`src/rtl/tdm_pkg.sv`:
```
// Shared lane definitions for the 8:1 TDM mux and its matching 1:8 demux.
package tdm_pkg;

    localparam int N_LANES = 8;
    localparam int SEL_W   = 3;

    typedef logic [SEL_W-1:0] lane_idx_t;

    // Reset value of the round-robin pointer, chosen so that lane 0 is searched first.
    localparam lane_idx_t PTR_RESET = lane_idx_t'(N_LANES - 1);

endpackage

```
`src/rtl/rr_arb8.sv`:
```
// Combinational round-robin arbiter. It searches ptr+1 .. ptr+8 (mod 8) and
// grants the first requesting lane.
module rr_arb8
    import tdm_pkg::*;
(
    input  logic [N_LANES-1:0] req,
    input  lane_idx_t          ptr,
    output lane_idx_t          grant,
    output logic               any_req
);

    lane_idx_t idx;

    always_comb begin
        grant   = '0;
        any_req = 1'b0;
        idx     = '0;
        // The 3-bit add wraps, so offset 8 lands back on ptr itself (searched last).
        for (int i = 1; i <= N_LANES; i++) begin
            idx = ptr + lane_idx_t'(i);
            if (!any_req && req[idx]) begin
                grant   = idx;
                any_req = 1'b1;
            end
        end
    end

endmodule

```
`src/rtl/tdm_mux8.sv`:
```
// Eight-lane round-robin TDM merge with one registered output stage and lane tags.
module tdm_mux8
    import tdm_pkg::*;
#(
    parameter int W = 8
) (
    input  logic                 clk,
    input  logic                 rst,
    input  logic [N_LANES*W-1:0] in_data,
    input  logic [N_LANES-1:0]   in_valid,
    output logic [N_LANES-1:0]   in_ready,
    output logic [W-1:0]         out_data,
    output lane_idx_t            out_sel,
    output logic                 out_valid,
    input  logic                 out_ready
);

    lane_idx_t      ptr;
    lane_idx_t      grant;
    logic           any_req;
    logic           load_en;
    logic [W-1:0]   grant_data;

    rr_arb8 u_arb (
        .req     (in_valid),
        .ptr     (ptr),
        .grant   (grant),
        .any_req (any_req)
    );

    assign load_en    = !out_valid || out_ready;
    assign grant_data = in_data[int'(grant)*W +: W];

    // Ready is gated by reset so that no upstream word is consumed and then dropped.
    always_comb begin
        in_ready = '0;
        if (!rst && load_en && any_req) begin
            in_ready[grant] = 1'b1;
        end
    end

    // out_sel[2] drives demux s0, out_sel[0] drives s2.
    always_ff @(posedge clk) begin
        if (rst) begin
            out_valid <= 1'b0;
            out_data  <= '0;
            out_sel   <= '0;
            ptr       <= PTR_RESET;
        end else if (load_en) begin
            if (any_req) begin
                out_valid <= 1'b1;
                out_data  <= grant_data;
                out_sel   <= grant;
                ptr       <= grant;
            end else begin
                out_valid <= 1'b0;
            end
        end
    end

endmodule

```
`config.mk`:
```
export PLATFORM = ihp-sg13g2
export DESIGN_NAME = tdm_mux8
export DESIGN_NICKNAME = d
export VERILOG_FILES = /design/src/rtl/tdm_pkg.sv /design/src/rtl/rr_arb8.sv /design/src/rtl/tdm_mux8.sv
export SDC_FILE = /design/constraint.sdc
export NUM_CORES = 1
export LEC_CHECK = 0
export ABC_AREA = 1
export BUFFER_PORTS_ARGS = -buffer_cell sg13g2_buf_2
export CORE_MARGIN = 18
export CORE_UTILIZATION = 45
export DETAILED_ROUTE_END_ITERATION = 8
export PLACE_DENSITY = 0.85
export SLEW_MARGIN = 20
export SYNTH_ARGS = -nofsm -noshare
export SYNTH_HDL_FRONTEND = slang
export SYNTH_SLANG_ARGS = --single-unit
```
`constraint.sdc`:
```
create_clock -name clk -period 1.9 [get_ports clk]
set_input_delay 0.095 -clock clk [delete_from_list [all_inputs] [get_ports clk]]
set_output_delay 0.095 -clock clk [all_outputs]
set_load 0.005 [all_outputs]
```
==> metrics.txt, run 1 <==
clock root buffer=buf_4; count leader, synth=nand2_1; Seq cells post-synth=15; Mean Syn Cell Area=approximately 10 sq um; Setup Total Neg Slack=-5.617 ns; Most used DFF post-synth=dfrbpq_1; via count=3,635; WS Path Type=reg2out; status=complete, but fails checks; post-synthesis sequential area ratio=19.99%; Max Root-Sink Buffers=2; TritonCTS clock tree=done; Setup Viol. Count Final=20; biggest area consumer among synthesized cells=nand2_1; placed cell count=around 530; I/O pins=95; Sink Count=15; H-tree depth=2; Die Y=~130 um; initial antenna violation count=0; Netlist cell types=29; starting density of the core=a little under half; Routed WL=between 15,000 and 20,000 um; Pre-antenna DRT Iters=5; Setup WS pre-CTS=-0.1683 ns; CP endpoint kind=output port; CP Launch Type=flop; Tightest Pin Transition=between 0.2 and 0.25 ns; Vias per Instance=6.267; DRC Markers=0; CTS Hold Bufs=0; Final Max Slew Viols=0; crit share post-route=121.6%; antenna cells=0; MaxCap Viol Count=0; share of cells above drive strength 1=a little under half; DRT iter0 DRCs=361; # Taps=0; GRT overflow=0; Syn. warnings=1; detailed placement HPWL=9476 um; cells after synthesis=359; PortBufs=94; # nets final=between 600 and 700; GR Util All Layers=11.37%; Area Growth Syn to Fin=70.43%; vias in the first global route=3,162; RSZ-0062 raised after global routing=yes; Die ar.=15,970 sq um; crit path DAT=2.22 ns; Finished Core Util=80.28%; failing checks=setup timing; Rel. slew slack=92.01%; WP data required=1.80 ns; largest net degree at the start of global routing=9; Core Box Area=7804 sq um; final cell count without fillers=580; area fraction of the dominant cell type after synthesis=24.68%; GP Congestion=~0.57; DIE WIDTH=126.4 um; Post-Syn Area=3676 sq um; worst skew pair latency=~0.19 ns; Final Hold Violating Endpoints=0; max-fanout violation count=0; final worst slack=-0.4111 ns; Crit Path Max Fanout=8; post-route minimum period=2.311 ns; global-route wire length before repair=20,490 um; Clock Skew=0.006063 ns; TritonCTS buffer count=5; fmax=0.4327 GHz; Synth top cells by count=nand2_1, nand3_1, nor2_1; synth top area cells=nand2_1, dfrbpq_1, nand3_1, nand4_1, nor2_1; ANT nets after route=0; Hold Path Class=in2reg; post-DR wirelength/cell=about 28 um; CTS clk-pin slew, worst paths=0.04 ns; Rows=23
state kept, by name (all words and copies together), names as in the netlist:
register   flops
out_data       8
out_valid      1
out_sel        3
ptr            3
layout by cell type (no fill, tap or decap), types with 15 or more instances in the layout:
cell       n
buf_2    114
buf_1     77
nand2_2   76
nand3_1   63
nand2_1   55
buf_8     24
nor2_2    21
nand4_1   19
tiehi     15
layer usage:
metal,vias up,GRT usage [%],wire length (um)
Metal1,1631,-,-
Metal2,1622,32.37,7754
Metal3,378,14.37,5615
Metal4,4,1.260,2606
Metal5,-,0,30
layout make-up:
class                   count  area, sq um
repair buffers            221         2246
clock buffers               5        72.58
fillers                   275         1539
multi-input cells         303         2952
flip-flops and latches     15        738.5
tie cells                  15        108.9
inverters                  20        141.5
clock inverters             1        5.443
path summary, 6_finish.rpt:
kind	startpoint	end	slack [ns]	cells after the start
worst max register to register	ptr[0]	out_data[6]	-0.32	20
worst min-delay path	rst	out_sel[2]	0.09	2
worst min register to register	out_sel[2]	out_sel[2]	0.31	2
worst max-delay path	ptr[0]	in_ready[1]	-0.41	19
through the flow:
step | instance area, sq um | hold WS, ns
6_report | 6265 | 0.09033
2_1_floorplan | 3778 | 0.1477
3_5_place_dp | 5111 | 0.2859
3_3_place_gp | 5111 | 0.2816
4_1_cts | 5850 | 0.09588
5_1_grt | 6265 | 0.08666
repair_timing:
| item | in CTS | in global routing |
|---|---|---|
| hold endpoints to repair | 0 | 0 |
| cloned | 0 | 0 |
| setup buffers | 39 | 13 |
| gates resized for setup | 86 | 82 |
| setup endpoints to repair | 16 | 23 |
| pin swaps | 48 | 26 |
cells by family (layout without fill, tap and decap cells):
| logic type | after synthesis | in the layout | synth area share, % |
|---|---|---|---|
| AOI/OAI and AO/OA | 29 | 29 | 7.353 |
| xor gates and xnor gates | 4 | 4 | 1.579 |
| buffers and inverters | 40 | 247 | 10.02 |
| DFF | 15 | 15 | 19.99 |
| other | 1 | 15 | 0.1974 |
| and+or+nand+nor | 270 | 270 | 60.86 |
worst max-delay path: stages (launching register included):
cell and delay, ns:
dfrbpq_2 0.26, inv_4 0.07, nand2_1 0.07, nand2_2 0.09, nand2_2 0.05, nand2_2 0.08
nand2_2 0.05, nand2_2 0.07, nor2_2 0.10, nand3_1 0.14, nor3_2 0.16, nand3_1 0.14
nand3_1 0.10, nand2_2 0.09, buf_8 0.10, inv_8 0.02, nand3_1 0.13, buf_2 0.14
nor2_2 0.07, buf_2 0.09
Power of run 1 is left out: the tool's default activity adds up to more than one toggle a clock period on the data nets, which glitch-free logic cannot reach.
==> run 2, diff against run 1 <==
- ABC_AREA: 1 -> 0
- PLACE_DENSITY: 0.85 -> 0.84
==> run 2 against run 1 <==
The flow still finishes with violations (setup timing); clock skew hardly changed; maximum frequency increased by 4.3%; worst setup slack improved by 0.096 ns; critical path type unchanged; highest routed layer unchanged.
==> metrics.txt, run 2 <==
H-tree depth=2; Routed WL=approximately 14,000 um; most common cell after layout, fill and taps aside=buf_2; global-route wire length before repair=around 20,000 um; worst skew pair latency=0.19 ns; worst hold slack=roughly 0.11 ns; MaxCap Viol Count=0; Post-Syn Area=4111 sq um; Die Y=around 130 um; Rows=25; final worst slack=-0.3153 ns; GP Congestion=about 0.58; Max Root-Sink Buffers=2; Tightest Pin Transition=around 0.24 ns; Setup Viol. Count Final=18; post-route minimum period=about 2.2 ns; Netlist cell types=35; hold path cells=2; post-synthesis sequential area ratio=between 10% and 20%; clock root buffer=buf_4; DIE WIDTH=131.6 um; Finished Core Util=around 68%; Seq cells post-synth=15; TritonCTS clock tree=done; GRT overflow=0; Worst Reg-to-Reg Cells=15; Max rail drop VDD=13.53 mV; Mean Syn Cell Area=14.79 sq um; Core Box Area=8981 sq um; crit path DAT=2.12 ns; total leakage power=about 240 nW; Pre-antenna DRT Iters=4; largest register by flop count=out_data; final cell count without fillers=between 400 and 500; Clock Skew=0.006277 ns; DRT iter0 DRCs=334; detailed placement HPWL=9435 um; placed cell count=438; # fillers=401; count leader, synth=inv_1; cells after synthesis=278; vias in the first global route=2,756; PortBufs=94; Setup Total Neg Slack=-4.365 ns; starting density of the core=between 40 and 50%; Rel. slew slack=90.45%; status=complete, but fails checks; TritonCTS buffer count=5; max-fanout violation count=0; Hold Path Class=in2reg; via count=roughly 3,000; largest net degree at the start of global routing=9; Crit Path Max Fanout=7; post-DR wirelength/cell=30.39 um; commonest cells after routing, fill and taps aside=buf_2, buf_1, inv_1; WP data required=1.80 ns; CTS clk-pin slew, worst paths=0.04 ns; Final Max Slew Viols=0; Area Growth Syn to Fin=48.46%; fmax=0.4514 GHz; CP Launch Type=flop; area fraction of the dominant cell type after synthesis=22.24%; crit share post-route=116.6%; max reg flops=8; # nets final=548; GR Util All Layers=10.20%; biggest area consumer among synthesized cells=mux4_1; Vias per Instance=6.460; CP endpoint kind=output port; Synth top cells by count=inv_1, mux4_1, o21ai_1; WS Path Type=reg2out; Power Dens Cells=845.1 nW/um^2; ANT nets after route=0; Syn. warnings=1; initial antenna violation count=0; synth top area cells=mux4_1, dfrbpq_1, mux2_1, inv_1, o21ai_1; share of cells above drive strength 1=36.44%; Setup WS pre-CTS=-0.06495 ns; Most used DFF post-synth=dfrbpq_1; largest registers=out_data (8), out_sel (3), ptr (3); Final Hold Violating Endpoints=0; Die ar.=17,310 sq um; I/O pins=95; RSZ-0062 raised after global routing=yes; # Taps=0; DRC Markers=0; Sink Count=15; antenna cells=0; failing checks=setup timing
-- run 2: cells by family after synthesis --
group,synth area share (%)
xor gates and xnor gates,0.3531
DFF,17.87
muxes,29.35
buffers and inverters,14.96
other,0.1765
AOI/OAI and AO/OA,16.63
and+or+nand+nor,20.65
-- run 2: timing repair --
item | CTS | global route
endpoints found under the setup margin | 17 | 22
hold buffers | 0 | 0
resized for setup | 31 | 22
setup buffers | 22 | 11
pin swaps | 15 | 26
-- run 2: path summary, 6_finish.rpt --
| kind | from | endpoint | slack (ns) |
|---|---|---|---|
| worst min-delay path | rst | out_sel[0] | 0.11 |
| worst max register to register | ptr[1] | out_data[5] | -0.26 |
| worst max-delay path | ptr[1] | in_ready[6] | -0.32 |
| worst min register to register | out_sel[0] | out_sel[0] | 0.30 |
-- run 2: where the power goes --
| part | total [W] | switching (W) | internal [W] |
|---|---|---|---|
| Combinational | 0.00432 | 0.00173 | 0.00259 |
| Sequential | 0.000657 | 0.0000628 | 0.000595 |
| Clock | 0.000181 | 0.0000824 | 0.0000980 |
-- run 2: metrics by stage --
step / cell area, sq um / power [W]
floorplan: 4213 / 0.003159
global placement: 5438 / 0.003859
detailed placement: 5438 / 0.003964
CTS: 5882 / 0.004597
global route: 6104 / 0.005379
finish: 6104 / 0.005158
-- run 2: area by class of cell --
cell class	count	area (sq um)	share of cell area, %
inverter	39	214.1	3.508
timing repair buffer	198	2112	34.60
multi-input combinational	199	2850	46.70
tie	15	108.9	1.784
clock inverter	1	5.443	0.08918
clock buffer	5	72.58	1.189
sequential	15	740.3	12.13
-- run 2: worst max-delay path: stages (launching register included) --
cell and delay (ns):
dfrbpq_2 0.22, buf_8 0.11, buf_8 0.08, or3_1 0.13
buf_1 0.11, nand3b_1 0.15, a21oi_2 0.10, and4_1 0.18
o21ai_1 0.10, buf_1 0.10, and2_1 0.09, a22oi_1 0.09
buf_2 0.11, nand2_2 0.07, nor3_1 0.16, buf_2 0.13
-- run 2: layer usage --
layer   GRT usage (%)  up-vias  routed length (um)
Metal3          12.22      254                4976
Metal5              0        -                  16
Metal4          1.404        6                1937
Metal2          29.84     1397                7416
Metal1              -     1392                   -
(Power assumes the default switching activity.)
==> run 3, diff against run 2 <==
- SYNTH_HIERARCHICAL: default -> 1
==> run 3 against run 2 <==
The flow still finishes with violations (setup timing); wire length is 1.5% lower; synthesized cell count fell by 0.72%; sequential share of layout area down 0.24 points.
==> metrics.txt, run 3 <==
status=complete, but fails checks; failing checks=setup timing; initial antenna violation count=0; multi-input logic area=2965 sq um; Max Root-Sink Buffers=2; CTS clk-pin slew, worst paths=0.04 ns; TritonCTS buffer count=5; FF+latch area=736.6 sq um; H-tree depth=2; PortBufs=94; CP endpoint kind=flop; crit share post-route=130.0%; cells after synthesis=276; placed cell count=between 400 and 500; GP Congestion=0.6104; global-route wire length before repair=19,870 um; DIE WIDTH=~130 um; largest registers=out_data (8), out_sel (3), ptr (3); # Taps=0; final worst slack=-0.5709 ns; Rows=24; share of cells above drive strength 1=between 30 and 40%; via count=~3,100; DRT iter0 DRCs=339; WS Path Type=reg2reg; max reg flops=8; TritonCTS clock tree=done; routed wl Metal4=1436 um; Hold Path Class=in2reg; Tightest Pin Transition=0.3069 ns; largest net degree at the start of global routing=9; Most used DFF post-synth=dfrbpq_1; area fraction of the dominant cell type after synthesis=18.34%; commonest cells after routing, fill and taps aside=buf_2, buf_1, mux2_1; DRC Markers=0; ANT nets after route=0; Final Hold Violating Endpoints=0; CP Launch Type=flop; max-fanout violation count=0; Setup Viol. Count Final=20; Critical path destination=out_data[4]; GRT overflow=0; FF-to-FF End=out_data[4]; post-DR wirelength/cell=28.54 um; GR Util All Layers=10.23%; Crit Path Max Fanout=7; MaxCap Viol Count=0; vias in the first global route=2,870; Finished Core Util=72.58%; RSZ-0062 raised after global routing=yes; Pre-antenna DRT Iters=5; post-route minimum period=2.471 ns; biggest area consumer among synthesized cells=dfrbpq_1; worst setup path startpoint=ptr[0]; Area Growth Syn to Fin=54.62%; Synth top cells by count=nand2_1, mux2_1, a21oi_1; Mean Syn Cell Area=roughly 15 sq um; clock root buffer=buf_4; antenna cells=0; # fillers=362; routed wl Metal3=roughly 5800 um; Final Max Slew Viols=0; Seq cells post-synth=15; post-synthesis sequential area ratio=~18%; Clock Skew=0.007043 ns; fmax=0.4047 GHz; synth top area cells=dfrbpq_1, mux2_1, mux4_1, nand2_1, a21oi_1; worst skew pair latency=0.20 ns; Vias per Instance=~6.3; Netlist cell types=36; count leader, synth=nand2_1; starting density of the core=46.94%; Syn. warnings=4; Core Box Area=8535 sq um; crit path DAT=2.52 ns; R2R setup slack=-0.57 ns; reg2reg start=ptr[0]; detailed placement HPWL=9834 um; most common cell after layout, fill and taps aside=buf_2; largest register by flop count=out_data; Worst Reg-to-Reg Cells=15; Post-Syn Area=4006 sq um; Die Y=130.4 um; # nets final=roughly 570; WL Metal2=between 6000 and 7000 um; Routed WL=14,130 um; WP data required=1.95 ns; Sink Count=15; Die ar.=16,990 sq um; final cell count without fillers=495; I/O pins=95; Rel. slew slack=87.76%
## run 3: changes by cell type after synthesis, sizes merged, moves of 6 or more
cell	delta
a21o	-9
and2	-6
inv	-23
mux2	+18
mux4	-13
nand2	+14
nor4	+12
## run 3: worst min path at each step
stage | start | end | slack (ns) | depth (start not counted)
2_1_floorplan | out_data[1] | out_data[1] | 0.26 | 0
3_3_place_gp | out_sel[2] | out_sel[2] | 0.29 | 2
3_5_place_dp | out_sel[1] | out_sel[1] | 0.30 | 2
4_1_cts | out_ready | out_valid | 0.16 | 3
5_1_grt | out_ready | out_valid | 0.18 | 3
6_report | out_ready | out_valid | 0.17 | 3
## run 3: critical path, cell delays in order (launching register included)
cell	delay [ns]
dfrbpq_2	0.22
buf_1	0.09
mux2_2	0.18
nor4_2	0.06
nor4_2	0.29
nor4_2	0.10
o21ai_1	0.17
buf_2	0.13
nand4_1	0.17
mux2_2	0.24
buf_8	0.11
buf_8	0.07
mux2_1	0.14
a221oi_1	0.08
a21o_1	0.13
a221oi_1	0.14
## run 3: area by class of cell
type / instances / area share, %
tie cells: 15 / 1.757
clock inverters: 1 / 0.08787
flip-flops and latches: 15 / 11.89
repair buffers: 220 / 35.56
inverters: 16 / 1.435
clock buffers: 7 / 1.406
multi-input cells: 221 / 47.86
## run 3: logic make-up after synthesis
group	Yosys count	share of synthesized area (%)
other	1	0.1812
DFF	15	18.34
xor gates and xnor gates	3	1.087
muxes	45	26.09
and+or+nand+nor	112	26.36
buffers and inverters	39	12.37
AOI/OAI and AO/OA	61	15.57
## run 3: what timing repair did
item                                    4_1_cts  5_1_grt
endpoints found under the setup margin       19       22
resized for setup                            39       41
hold buffers                                  0        0
pin swaps                                     5       31
setup buffers                                18       17
## run 3: routing by layer
| layer | track usage (%) | part of all wire, % | up-vias |
|---|---|---|---|
| Metal5 | 0 | 0.092 | - |
| Metal4 | 0.7976 | 10 | 4 |
| Metal3 | 15.00 | 41 | 208 |
| Metal2 | 26.79 | 49 | 1459 |
| Metal1 | - | - | 1450 |
## run 3: through the flow
step | instance area, sq um | hold slack [ns] | setup slack (ns) | setup TNS [ns]
4_1_cts | 5837 | 0.1594 | -0.3299 | -4.788
5_1_grt | 6194 | 0.1776 | -0.7039 | -11.39
2_1_floorplan | 4130 | 0.2570 | -0.1230 | -0.6948
6_report | 6194 | 0.1669 | -0.5709 | -8.785
3_3_place_gp | 5343 | 0.2914 | -0.2199 | -2.198
3_5_place_dp | 5343 | 0.3011 | -0.3099 | -3.885
Power of run 3 is left out for the same reason.
